===== src/rtl/branch_resolve.sv =====
// -----------------------------------------------------------------------------
// branch_resolve
//
// Execute-stage branch resolution. Takes the comparator's {G, equal, S}
// result plus the branch's funct3, PC, offset and fetch prediction, and
// produces a registered decision: taken, target, redirect PC, mispredict,
// misalignment and illegal-encoding flags. It also steers the comparator's
// signed/unsigned select from funct3, and keeps saturating counts of legal
// branches and of legal mispredicted branches.
//
// Ports
//   clk, rst            clock, synchronous active-high reset
//   flush               kill the held result and any input offered this cycle
//   in_valid/in_ready   upstream handshake
//   funct3, ges, pc,
//   imm, pred_taken     branch descriptor
//   cmp_sign            comparator signed-select (combinational)
//   out_valid/out_ready downstream handshake
//   out_taken, out_target, out_redirect_pc, out_mispredict,
//   out_misalign, out_illegal   registered result fields
//   branch_cnt, mispred_cnt     saturating performance counters
// -----------------------------------------------------------------------------
module branch_resolve #(
    parameter int XLEN  = 32,
    parameter int CNT_W = 16
) (
    input  logic             clk,
    input  logic             rst,
    input  logic             flush,

    input  logic             in_valid,
    output logic             in_ready,
    input  logic [2:0]       funct3,
    input  logic [2:0]       ges,
    input  logic [XLEN-1:0]  pc,
    input  logic [XLEN-1:0]  imm,
    input  logic             pred_taken,

    output logic             cmp_sign,

    output logic             out_valid,
    input  logic             out_ready,
    output logic             out_taken,
    output logic [XLEN-1:0]  out_target,
    output logic [XLEN-1:0]  out_redirect_pc,
    output logic             out_mispredict,
    output logic             out_misalign,
    output logic             out_illegal,

    output logic [CNT_W-1:0] branch_cnt,
    output logic [CNT_W-1:0] mispred_cnt
);

    // RV32I branch funct3 encodings
    localparam logic [2:0] F3_BEQ  = 3'b000;
    localparam logic [2:0] F3_BNE  = 3'b001;
    localparam logic [2:0] F3_BLT  = 3'b100;
    localparam logic [2:0] F3_BGE  = 3'b101;
    localparam logic [2:0] F3_BLTU = 3'b110;
    localparam logic [2:0] F3_BGEU = 3'b111;

    localparam int NUM_CNT = 2;

    // Comparator result fields. G is not needed: every branch condition is
    // expressible with equal and S alone.
    logic ges_equal;
    logic ges_less;
    logic unused_ges_greater;

    assign unused_ges_greater = ges[2];
    assign ges_equal          = ges[1];
    assign ges_less           = ges[0];

    // Bit 1 of funct3 separates the unsigned compares (11x) from the signed
    // ones (10x). BEQ/BNE don't care but get the same formula.
    assign cmp_sign = ~funct3[1];

    // -------------------------------------------------------------------------
    // Result computation for the branch currently offered
    // -------------------------------------------------------------------------
    logic            taken_next;
    logic            illegal_next;
    logic [XLEN-1:0] target_next;
    logic [XLEN-1:0] seq_pc_next;
    logic [XLEN-1:0] redirect_next;
    logic            mispredict_next;
    logic            misalign_next;

    always_comb begin
        taken_next   = 1'b0;
        illegal_next = 1'b0;
        case (funct3)
            F3_BEQ:           taken_next = ges_equal;
            F3_BNE:           taken_next = ~ges_equal;
            F3_BLT, F3_BLTU:  taken_next = ges_less;
            F3_BGE, F3_BGEU:  taken_next = ~ges_less;
            default:          illegal_next = 1'b1;  // 010 / 011
        endcase
    end

    // Both adds wrap modulo 2^XLEN; the carry out is intentionally dropped.
    assign target_next     = pc + imm;
    assign seq_pc_next     = pc + XLEN'(4);
    assign redirect_next   = taken_next ? target_next : seq_pc_next;
    // Illegal branches resolve not-taken, so a taken prediction still counts
    // as a mispredict on the output flag.
    assign mispredict_next = taken_next ^ pred_taken;
    assign misalign_next   = taken_next & (target_next[1:0] != 2'b00);

    // -------------------------------------------------------------------------
    // Handshake
    // -------------------------------------------------------------------------
    logic out_valid_reg;
    logic out_valid_next;
    logic accept;

    assign in_ready = ~rst & (~out_valid_reg | out_ready);
    assign accept   = in_valid & in_ready & ~flush;

    always_comb begin
        out_valid_next = out_valid_reg;
        if (flush) begin
            out_valid_next = 1'b0;
        end else if (accept) begin
            out_valid_next = 1'b1;
        end else if (out_ready) begin
            out_valid_next = 1'b0;
        end
    end

    always_ff @(posedge clk) begin
        if (rst) begin
            out_valid_reg <= 1'b0;
        end else begin
            out_valid_reg <= out_valid_next;
        end
    end

    // -------------------------------------------------------------------------
    // Result register: loads only on accept, otherwise holds, which keeps the
    // fields stable while the consumer stalls.
    // -------------------------------------------------------------------------
    logic            taken_reg;
    logic [XLEN-1:0] target_reg;
    logic [XLEN-1:0] redirect_reg;
    logic            mispredict_reg;
    logic            misalign_reg;
    logic            illegal_reg;

    always_ff @(posedge clk) begin
        if (rst) begin
            taken_reg      <= 1'b0;
            target_reg     <= '0;
            redirect_reg   <= '0;
            mispredict_reg <= 1'b0;
            misalign_reg   <= 1'b0;
            illegal_reg    <= 1'b0;
        end else if (accept) begin
            taken_reg      <= taken_next;
            target_reg     <= target_next;
            redirect_reg   <= redirect_next;
            mispredict_reg <= mispredict_next;
            misalign_reg   <= misalign_next;
            illegal_reg    <= illegal_next;
        end
    end

    assign out_valid       = out_valid_reg;
    assign out_taken       = taken_reg;
    assign out_target      = target_reg;
    assign out_redirect_pc = redirect_reg;
    assign out_mispredict  = mispredict_reg;
    assign out_misalign    = misalign_reg;
    assign out_illegal     = illegal_reg;

    // -------------------------------------------------------------------------
    // Performance counters. Slot 0 counts accepted legal branches, slot 1
    // counts the mispredicted subset. Each sticks at all-ones.
    // -------------------------------------------------------------------------
    logic [NUM_CNT-1:0]            cnt_inc;
    logic [NUM_CNT-1:0][CNT_W-1:0] cnt_val;

    assign cnt_inc[0] = accept & ~illegal_next;
    assign cnt_inc[1] = accept & ~illegal_next & mispredict_next;

    genvar gi;
    generate
        for (gi = 0; gi < NUM_CNT; gi++) begin : g_cnt
            logic [CNT_W-1:0] cnt_reg;
            logic [CNT_W-1:0] cnt_next;

            always_comb begin
                cnt_next = cnt_reg;
                if (cnt_inc[gi] && (cnt_reg != {CNT_W{1'b1}})) begin
                    cnt_next = cnt_reg + CNT_W'(1);
                end
            end

            always_ff @(posedge clk) begin
                if (rst) begin
                    cnt_reg <= '0;
                end else begin
                    cnt_reg <= cnt_next;
                end
            end

            assign cnt_val[gi] = cnt_reg;
        end
    endgenerate

    assign branch_cnt  = cnt_val[0];
    assign mispred_cnt = cnt_val[1];

endmodule


===== config.mk =====
export PLATFORM = ihp-sg13g2
export DESIGN_NAME = branch_resolve
export DESIGN_NICKNAME = d
export VERILOG_FILES = /design/src/rtl/branch_resolve.sv
export SDC_FILE = /design/constraint.sdc
export NUM_CORES = 1
export LEC_CHECK = 0
export ABC_AREA = 0
export BUFFER_PORTS_ARGS = -buffer_cell sg13g2_buf_2
export CORE_ASPECT_RATIO = 0.75
export CORE_UTILIZATION = 50
export DETAILED_ROUTE_END_ITERATION = 8
export PLACE_DENSITY = 0.75
export SLEW_MARGIN = 20
export SYNTH_ARGS = -nofsm -noshare
export SYNTH_HDL_FRONTEND = slang
export SYNTH_SLANG_ARGS = --single-unit

===== constraint.sdc =====
create_clock -name clk -period 2.5 [get_ports clk]
set_clock_uncertainty 0.1 [all_clocks]
set_input_delay 0 -clock clk [delete_from_list [all_inputs] [get_ports clk]]
set_output_delay 0 -clock clk [all_outputs]
set_load 0.01 [all_outputs]

==> qor.yml, run 1 <==
routing:
  wl_metal4_um: 795
  firstDrtPassIters: 4
  via_count: 6679
  wl_metal2_um: 15100
  wl_per_cell_um: 24.1
  routed-wl-metal3_um: 13200
  routed_via_density: 5.53
  drc: 0
  finalWirelength_um: 29100
  drtIter0Drc: 391
  final_antenna_net_count: 0
power:
  p_per_area_nw_per_um2: 271
  ir_drop_mv: 3.81
  cellLeakagePower_uw: 0.577
floorplan:
  die_width_um: 216
  initial_core_util_pct: 51.5
  chipHeight_um: 171
  die_area_um2: 36900
  num_rows: 35
  n_tap_cell: 0
  coreArea_um2: 23900
  io_pins: 179
clocking:
  cts_tree: "built"
  cts-root-buf: "buf_8"
  clock_path_buffers: 2
  cts_buffers: 17
  clk_latency_ns: 0.30
  cts.sink_count: 101
  cts_max_level: 4
  path_clk_slew_ns: 0.03
hold_path:
  hold-path-cell-count: 6
  hold_path_class: "in2reg"
sta:
  relSlewSlack_pct: 78.5
  drv_fanout: 1
  tightest_slew_ns: 0.540
  period_needed_ns: 2.35
  setup_viol: 0
  finalMaxSlewViolations: 0
  timing.fmax_ghz: 0.426
  tns_ns: 0
  rsz0062_at_grt: "false"
  fin_crit_sh_pct: 94.0
  setup_ws_ns: 0.151
  hold_violations: 0
run_status:
  violations: "fanout limit"
  run_status: "finished, violations left"
placement:
  gp_congestion: 0.546
  pre_cts_slack_ns: 0.251
  place_hpwl_um: 22700
  port_buffers: 177
  placed_cells: 1112
synth:
  yosysSeqAreaShare_pct: 40.2
  netlist_instances: 859
  synth_top_cell_by_area: "dfrbpq_1"
  synth_area_leaders: "dfrbpq_1 (40%), xnor2_1 (8.5%), nand2_1 (7.0%)"
  synthesis.area_um2: 12300
  yosysTopAreaCellShare_pct: 40.2
  postSynthAreaPerCell_um2: 14.3
  ys_seq_elements: 101
  yosys.area_share.simple_pct: 24.7
  synth_compound_area_share_pct: 14.4
  synthDistinctLibCells: 34
  synth_comb_area_leader: "simple AND/OR/NAND/NOR gates"
  synthMuxAreaShare_pct: 0
  synthFlopType: "dfrbpq_1"
  ys_warn_count: 1
  synth-xor-area-share_pct: 14.4
finish:
  regArea_um2: 4950
  layout-drive-gt1-share_pct: 17.3
  finalNonFillerCells: 1208
  layout_common_cells: "buf_2 (177), nand2_1 (118), dfrbpq_1 (101), tiehi (101), nor2_1 (99)"
  multiInputGateArea_um2: 6590
  synthToLayoutAreaGrowth_pct: 32.2
  nets: 1275
  nFillCells: 1218
  num_antenna_cells: 0
  final_common_cell: "buf_2"
flow_run:
  max_cap_violations: 0
worst_setup_path:
  cp-end-kind: "flip-flop"
  cp.required_ns: 2.56
  path_class: "in2reg"
  rr_startpoint: "out_valid"
  reg2reg_depth: 10
  arrival_ns: 2.41
  crit_start: "pc[9]"
  reg2reg_to: "mispred_cnt[13]"
  critPathMaxFanout: 8
  cp-endpoint: "out_redirect_pc[28]"
  reg2reg_setup_slack_ns: 0.41
  critPathLaunchType: "input port"
grt:
  grt_pass1_wl_um: 45200
  grt_max_degree: 17
  grt-ovfl-total: 0
  grt_usage_pct: 10.4
  grt_pass1_vias: 6886
  antenna_found_initial: 0
[per-stage QoR]
step	power, uW	hold WS (ns)	util [%]	area [um2]
floorplan	2670	-0.0663	-	13000
global placement	2850	0.0684	60.1	14400
detailed placement	2860	0.0739	60.1	14400
CTS	4420	0.000683	67.9	16200
global route	4560	0.0216	68.1	16300
finish	4410	0.0224	68.1	16300
[area by class of cell]
type	instances	area share (%)
Sequential cell	101	30.4
Timing Repair Buffer	294	18.8
Tie cell	101	4.51
Inverter	24	0.804
Multi-Input combinational cell	660	40.5
Clock inverter	11	0.368
Clock buffer	17	4.61
[cell families after synthesis]
kind of cell / Yosys count
flip-flops: 101
AND/OR/NAND/NOR: 358
XOR/XNOR: 122
other: 1
buffers and inverters: 97
AO/OA/AOI/OAI: 180
[layer usage]
layer / track usage (%) / up-vias / part of all wire (%)
Metal1: - / 3528 / -
Metal2: 25.9 / 3006 / 52
Metal3: 16.9 / 145 / 45
Metal4: 0 / 0 / 2.7
Metal5: 0 / - / 0
[report_power, final]
group / switching (uW) / total [uW] / internal, uW
Clock: 503 / 1470 / 971
Combinational: 351 / 645 / 293
Sequential: 23.9 / 2290 / 2270
Total: 878 / 4410 / 3530
[synthesized netlist by cell type (all sizes together) (16+ instances only)]
cell      n
and2     16
dfrbpq  101
xnor2    72
a22oi    30
inv      24
a21oi    62
nor3     19
o21ai    70
buf      73
xor2     50
nand3    40
nand2   119
nor2    100
[repair_timing]
action | in CTS | in global routing
resized for setup | 0 | 2
hold buffers | 64 | 0
setup buffers | 0 | 5
hold endpoints to repair | 51 | 0
endpoints found under the setup margin | 0 | 3
[worst min path at each step]
stage | slack, ns | endpoint | start
floorplan | -0.07 | cmp_sign | funct3[1]
global placement | 0.07 | cmp_sign | funct3[1]
detailed placement | 0.07 | cmp_sign | funct3[1]
CTS | 0.0007 | out_target[27] | imm[26]
global route | 0.02 | out_target[4] | pc[4]
finish | 0.02 | out_target[27] | imm[26]
[critical path: stages]
cell and delay [ns]:
dlygate4sd3_1 0.36, buf_2 0.13, and2_1 0.15, and4_1 0.19
nand4_1 0.10, buf_4 0.12, nor4_2 0.17, nand2_2 0.12
nor3_2 0.13, and2_1 0.17, nand4_1 0.15, xor2_1 0.12
dlygate4sd3_1 0.39, nand2b_1 0.09, o21ai_1 0.04
Power figures use the tool's default switching activity.
==> inputs of run 2 (changes only) <==
--- a/config.mk
+++ b/config.mk
@@ -7,7 +7,7 @@
 export LEC_CHECK = 0
 export ABC_AREA = 0
 export BUFFER_PORTS_ARGS = -buffer_cell sg13g2_buf_2
-export CORE_ASPECT_RATIO = 0.75
+export CORE_ASPECT_RATIO = 1.2
 export CORE_UTILIZATION = 50
 export DETAILED_ROUTE_END_ITERATION = 8
 export PLACE_DENSITY = 0.75
==> constraint.sdc (replaced) <==
create_clock -name clk -period 2.99 [get_ports clk]
set_clock_uncertainty 0.1 [all_clocks]
set_input_delay 0 -clock clk [delete_from_list [all_inputs] [get_ports clk]]
set_output_delay 0 -clock clk [all_outputs]
set_load 0.01 [all_outputs]
==> qor.yml, run 2 (synthesis gave the netlist of run 1 again) <==
run_status:
  run_status: "finished, violations left"  # unchanged
  violations: "fanout limit"  # unchanged
sta:
  timing.fmax_ghz: 0.349
  setup_viol: 0  # unchanged
  finalMaxSlewViolations: 0  # unchanged
  period_needed_ns: 2.87
  relSlewSlack_pct: 82.3  # was 78.5%
  tightest_slew_ns: 0.443  # was 0.540 ns
  hold_violations: 0  # unchanged
  hold_slack_ns: 0.00675  # was 0.0224 ns
  drv_fanout: 1  # unchanged
  fin_crit_sh_pct: 95.9
finish:
  num_antenna_cells: 0  # unchanged
  layout-drive-gt1-share_pct: 17.4  # was 17.3%
  synthToLayoutAreaGrowth_pct: 31.3  # was 32.2%
  post-route-util_pct: 66.6  # was 68.1%
  nFillCells: 1264  # was 1218
  nets: 1267  # was 1275
  final_common_cell: "buf_2"  # unchanged
  layout_common_cells: "buf_2 (178), nand2_1 (118), dfrbpq_1 (101), tiehi (101), nor2_1 (99)"  # was buf_2 (177), nand2_1 (118), dfrbpq_1 (101), tiehi (101), nor2_1 (99)
clocking:
  cts_max_level: 4  # unchanged
  cts_buffers: 17  # unchanged
  cts.sink_count: 101  # unchanged
  clock_path_buffers: 2  # unchanged
  cts_tree: "built"  # unchanged
  cts-root-buf: "buf_8"  # unchanged
  clk_latency_ns: 0.29  # was 0.30 ns
  path_clk_slew_ns: 0.03  # about the same
floorplan:
  coreArea_um2: 24200  # was 23900 um2
  die_area_um2: 36800  # was 36900 um2
  num_rows: 45  # was 35
  io_pins: 179  # unchanged
  initial_core_util_pct: 50.7  # was 51.5%
  die_width_um: 178  # was 216 um
  chipHeight_um: 207  # was 171 um
  n_tap_cell: 0  # unchanged
routing:
  wl_metal4_um: 1090  # was 795 um
  drtIter0Drc: 361  # was 391
  firstDrtPassIters: 5  # was 4
  routed_via_density: 5.62  # was 5.53
  wl_metal2_um: 15400  # was 15100 um
  via_count: 6741  # was 6679
  wl_per_cell_um: 23.6  # was 24.1 um
  finalWirelength_um: 28300  # was 29100 um
  drc: 0  # unchanged
  final_antenna_net_count: 0  # unchanged
  routed-wl-metal3_um: 11900  # was 13200 um
worst_setup_path:
  worstPathCellList: "dlygate4sd3_1, buf_2, and4_1, and4_2, nand4_1, buf_2, nor4_2, and3_2, and3_2, nand3_1, a21oi_1, dlygate4sd3_1, nand2_1, dlygate4sd3_1, o21ai_1"  # was dlygate4sd3_1, buf_2, and2_1, and4_1, nand4_1, buf_4, nor4_2, nand2_2, nor3_2, and2_1, nand4_1, xor2_1, dlygate4sd3_1, nand2b_1, o21ai_1
  critPathMaxFanout: 7  # was 8
  slowest_delay_ns: 0.40  # was 0.39 ns
  path_class: "in2reg"  # unchanged
  cpMostUsedCell: "dlygate4sd3_1"
  cp-end-kind: "flip-flop"  # unchanged
  cp.required_ns: 3.05  # was 2.56 ns
  arrival_ns: 2.93  # was 2.41 ns
  critPathLaunchType: "input port"  # unchanged
  cp_slowest_cell: "dlygate4sd3_1"  # unchanged
power:
  cellLeakagePower_uw: 0.602  # was 0.577 uW
  p_per_area_nw_per_um2: 227  # was 271 nW/um2
  ir_drop_mv: 4.16  # was 3.81 mV
hold_path:
  hold_path_class: "in2reg"  # unchanged
flow_run:
  max_cap_violations: 0  # unchanged
grt:
  antenna_found_initial: 0  # unchanged
  grt_usage_pct: 10.2  # was 10.4%
  grt-ovfl-total: 0  # unchanged
  grt_max_degree: 17  # unchanged
  grt_pass1_vias: 6704  # was 6886
  grt_pass1_wl_um: 43500  # was 45200 um
placement:
  port_buffers: 177  # unchanged
  gp_congestion: 0.557  # was 0.546
  place_hpwl_um: 22200  # was 22700 um
-- run 2: layer usage --
metal   GRT usage (%)  part of all wire (%)  up-vias
Metal5              0                     0        -
Metal3           15.3                    42      189
Metal1              -                     -     3521
Metal4          0.305                   3.9        0
Metal2           26.2                    54     3031
-- run 2: area by class of cell --
type                    instances  area [um2]  area share, %
clock buffers                  17         749           4.64
clock inverters                11        59.9          0.371
inverters                      24         131          0.809
multi-input cells             660        6580           40.8
flip-flops and latches        101        4950           30.6
tie cells                     101         733           4.54
repair buffers                286        2940           18.2
-- run 2: worst paths after layout --
kind	startpoint	end	slack [ns]	depth (start not counted)
max	pc[5]	out_redirect_pc[31]	0.12	15
min	imm[6]	out_target[6]	0.007	5
max reg2reg	out_valid	mispred_cnt[13]	0.94	10
min reg2reg	out_redirect_pc[14]	out_redirect_pc[14]	0.19	2
-- run 2: what timing repair did --
action | in CTS | in global routing
gates resized for setup | 0 | 2
setup endpoints to repair | 0 | 2
endpoints found under the hold margin | 45 | 0
setup buffers | 0 | 3
hold buffers | 60 | 0
-- run 2: critical path, delay by kind of cell --
kind | cells | cell delay [ns]
AO/OA/AOI/OAI | 2 | 0.21
buffers and inverters | 5 | 1.35
AND/OR/NAND/NOR | 8 | 1.36
-- run 2: power breakdown --
group	internal [uW]	switching, uW
sequential	1900	19.1
combinational	236	285
clock	811	416
-- run 2: stage by stage --
stage,instance area [um2],total power (uW),setup TNS [ns],worst slack [ns],cells
global route,16100,3780,-0.00641,-0.00641,1200
finish,16100,3660,0,0.122,1200
global placement,14300,2380,0,0.834,1109
detailed placement,14300,2380,0,0.802,1109
CTS,16100,3680,0,0.0380,1197
floorplan,13000,2240,0,1.06,959
==> inputs of run 3 (changes only) <==
==> constraint.sdc (replaced) <==
create_clock -name clk -period 2.8 [get_ports clk]
set_clock_uncertainty 0.1 [all_clocks]
set_input_delay 0 -clock clk [delete_from_list [all_inputs] [get_ports clk]]
set_output_delay 0 -clock clk [all_outputs]
set_load 0.01 [all_outputs]
==> qor.yml, run 3 (synthesis gave the netlist of run 1 again) <==
finish:
  nFillCells: 1236  # was 1264
  regArea_um2: 4950  # unchanged
  multiInputGateArea_um2: 6580  # about the same
  final_common_cell: "buf_2"  # unchanged
  synthToLayoutAreaGrowth_pct: 31.7  # was 31.3%
  num_antenna_cells: 0  # unchanged
  layout-drive-gt1-share_pct: 17.4  # about the same
  nets: 1274  # was 1267
  layout_common_cells: "buf_2 (178), nand2_1 (118), dfrbpq_1 (101), tiehi (101), nor2_1 (99)"  # unchanged
clocking:
  cts.sink_count: 101  # unchanged
  clock_path_buffers: 2  # unchanged
  cts_max_level: 4  # unchanged
  path_clk_slew_ns: 0.03  # about the same
  clk_latency_ns: 0.29  # about the same
  cts_buffers: 17  # unchanged
  cts-root-buf: "buf_8"  # unchanged
  cts_tree: "built"  # unchanged
worst_setup_path:
  critPathMaxFanout: 6  # was 7
  arrival_ns: 2.77  # was 2.93 ns
  path_class: "in2reg"  # unchanged
  critPathLaunchType: "input port"  # unchanged
  reg2reg_depth: 10  # unchanged
  cp.required_ns: 2.87  # was 3.05 ns
  cp-end-kind: "flip-flop"  # unchanged
run_status:
  violations: "fanout limit"  # unchanged
  run_status: "finished, violations left"  # unchanged
floorplan:
  die_width_um: 178  # unchanged
  io_pins: 179  # unchanged
  coreArea_um2: 24200  # unchanged
  chipHeight_um: 207  # unchanged
  die_area_um2: 36800  # unchanged
  initial_core_util_pct: 50.7  # unchanged
  num_rows: 45  # unchanged
  n_tap_cell: 0  # unchanged
routing:
  wl_per_cell_um: 23.5  # was 23.6 um
  routed_via_density: 5.54  # was 5.62
  drc: 0  # unchanged
  via_count: 6687  # was 6741
  firstDrtPassIters: 4  # was 5
  final_antenna_net_count: 0  # unchanged
  drtIter0Drc: 373  # was 361
  finalWirelength_um: 28400  # was 28300 um
power:
  cellLeakagePower_uw: 0.602  # about the same
  ir_drop_mv: 4.12  # was 4.16 mV
  total_power_uw: 3920  # was 3660 uW
  p_per_area_nw_per_um2: 242  # was 227 nW/um2
sta:
  finalMaxSlewViolations: 0  # unchanged
  tightest_slew_ns: 0.429  # was 0.443 ns
  fin_crit_sh_pct: 96.5
  drv_fanout: 1  # unchanged
  hold_slack_ns: 0.0205  # was 0.00675 ns
  period_needed_ns: 2.70
  hold_violations: 0  # unchanged
  relSlewSlack_pct: 82.9  # was 82.3%
  tns_ns: 0  # unchanged
  timing.fmax_ghz: 0.370
  setup_viol: 0  # unchanged
grt:
  grt-ovfl-total: 0  # unchanged
  antenna_found_initial: 0  # unchanged
  grt_pass1_vias: 6610  # was 6704
  grt_max_degree: 17  # unchanged
  grt_usage_pct: 10.3  # was 10.2%
  grt_pass1_wl_um: 43400  # was 43500 um
placement:
  gp_congestion: 0.553  # was 0.557
  port_buffers: 177  # unchanged
  place_hpwl_um: 22100  # was 22200 um
hold_path:
  hold-path-cell-count: 5  # unchanged
  hold_path_class: "in2reg"  # unchanged
flow_run:
  max_cap_violations: 0  # unchanged
## run 3: cell count changes in the layout (fill, tap and decap cells not counted)
cell and change:
and2_1 -1, and2_2 +1, and3_1 +1, and3_2 -1, and4_1 -1, and4_2 +1, buf_1 +7
## run 3: per-stage QoR
stage | setup slack, ns | cell area, um2 | std cells | utilization (%)
final | 0.0991 | 16200 | 1207 | 66.8
after global placement | 0.665 | 14400 | 1112 | 59.2
after CTS | 0.0372 | 16100 | 1200 | 66.6
after floorplan | 0.874 | 13000 | 959 | -
after detailed placement | 0.657 | 14400 | 1112 | 59.2
after global routing | -0.0185 | 16200 | 1207 | 66.8
## run 3: path summary, 6_finish.rpt
kind                                     startpoint                  end  slack (ns)
worst max-delay path                          pc[5]  out_redirect_pc[27]         0.1
worst min-delay path                        imm[24]       out_target[24]        0.02
worst max register to register            out_valid      mispred_cnt[13]        0.72
worst min register to register  out_redirect_pc[14]  out_redirect_pc[14]        0.19
## run 3: area by class of cell
cell class | instances | area share [%]
tie cells | 101 | 4.53
repair buffers | 293 | 18.5
clock inverters | 11 | 0.370
clock buffers | 17 | 4.63
multi-input cells | 660 | 40.6
flip-flops and latches | 101 | 30.5
inverters | 24 | 0.806
## run 3: repair_timing
action                                  4_1_cts  5_1_grt
hold buffers                                 60        0
resized for setup                             0        3
endpoints found under the hold margin        51        0
endpoints found under the setup margin        0        1
setup buffers                                 0        7
## run 3: where the power goes
| part | switching, uW | total [uW] | internal [uW] |
|---|---|---|---|
| sequential | 20.2 | 2040 | 2020 |
| clock | 454 | 1320 | 867 |
| combinational | 303 | 556 | 253 |
| total | 777 | 3920 | 3140 |
## run 3: layer usage
layer | wire length (um) | up-vias | global-route usage [%]
Metal2 | 15300 | 2967 | 26.6
Metal3 | 11900 | 185 | 15.5
Metal5 | 0 | - | 0
Metal1 | - | 3535 | -
Metal4 | 1140 | 0 | 0.0855
## run 3: critical path, stage by stage
cell and delay [ns]:
dlygate4sd3_1 0.36, buf_2 0.11, and4_2 0.20, and4_2 0.23, nand4_1 0.11, buf_2 0.12
nor4_2 0.19, nand2_2 0.10, nor3_2 0.12, and2_2 0.15, nand3_1 0.10, xnor2_1 0.11
dlygate4sd3_1 0.39, nand2_1 0.05, o21ai_1 0.05, dlygate4sd3_1 0.39
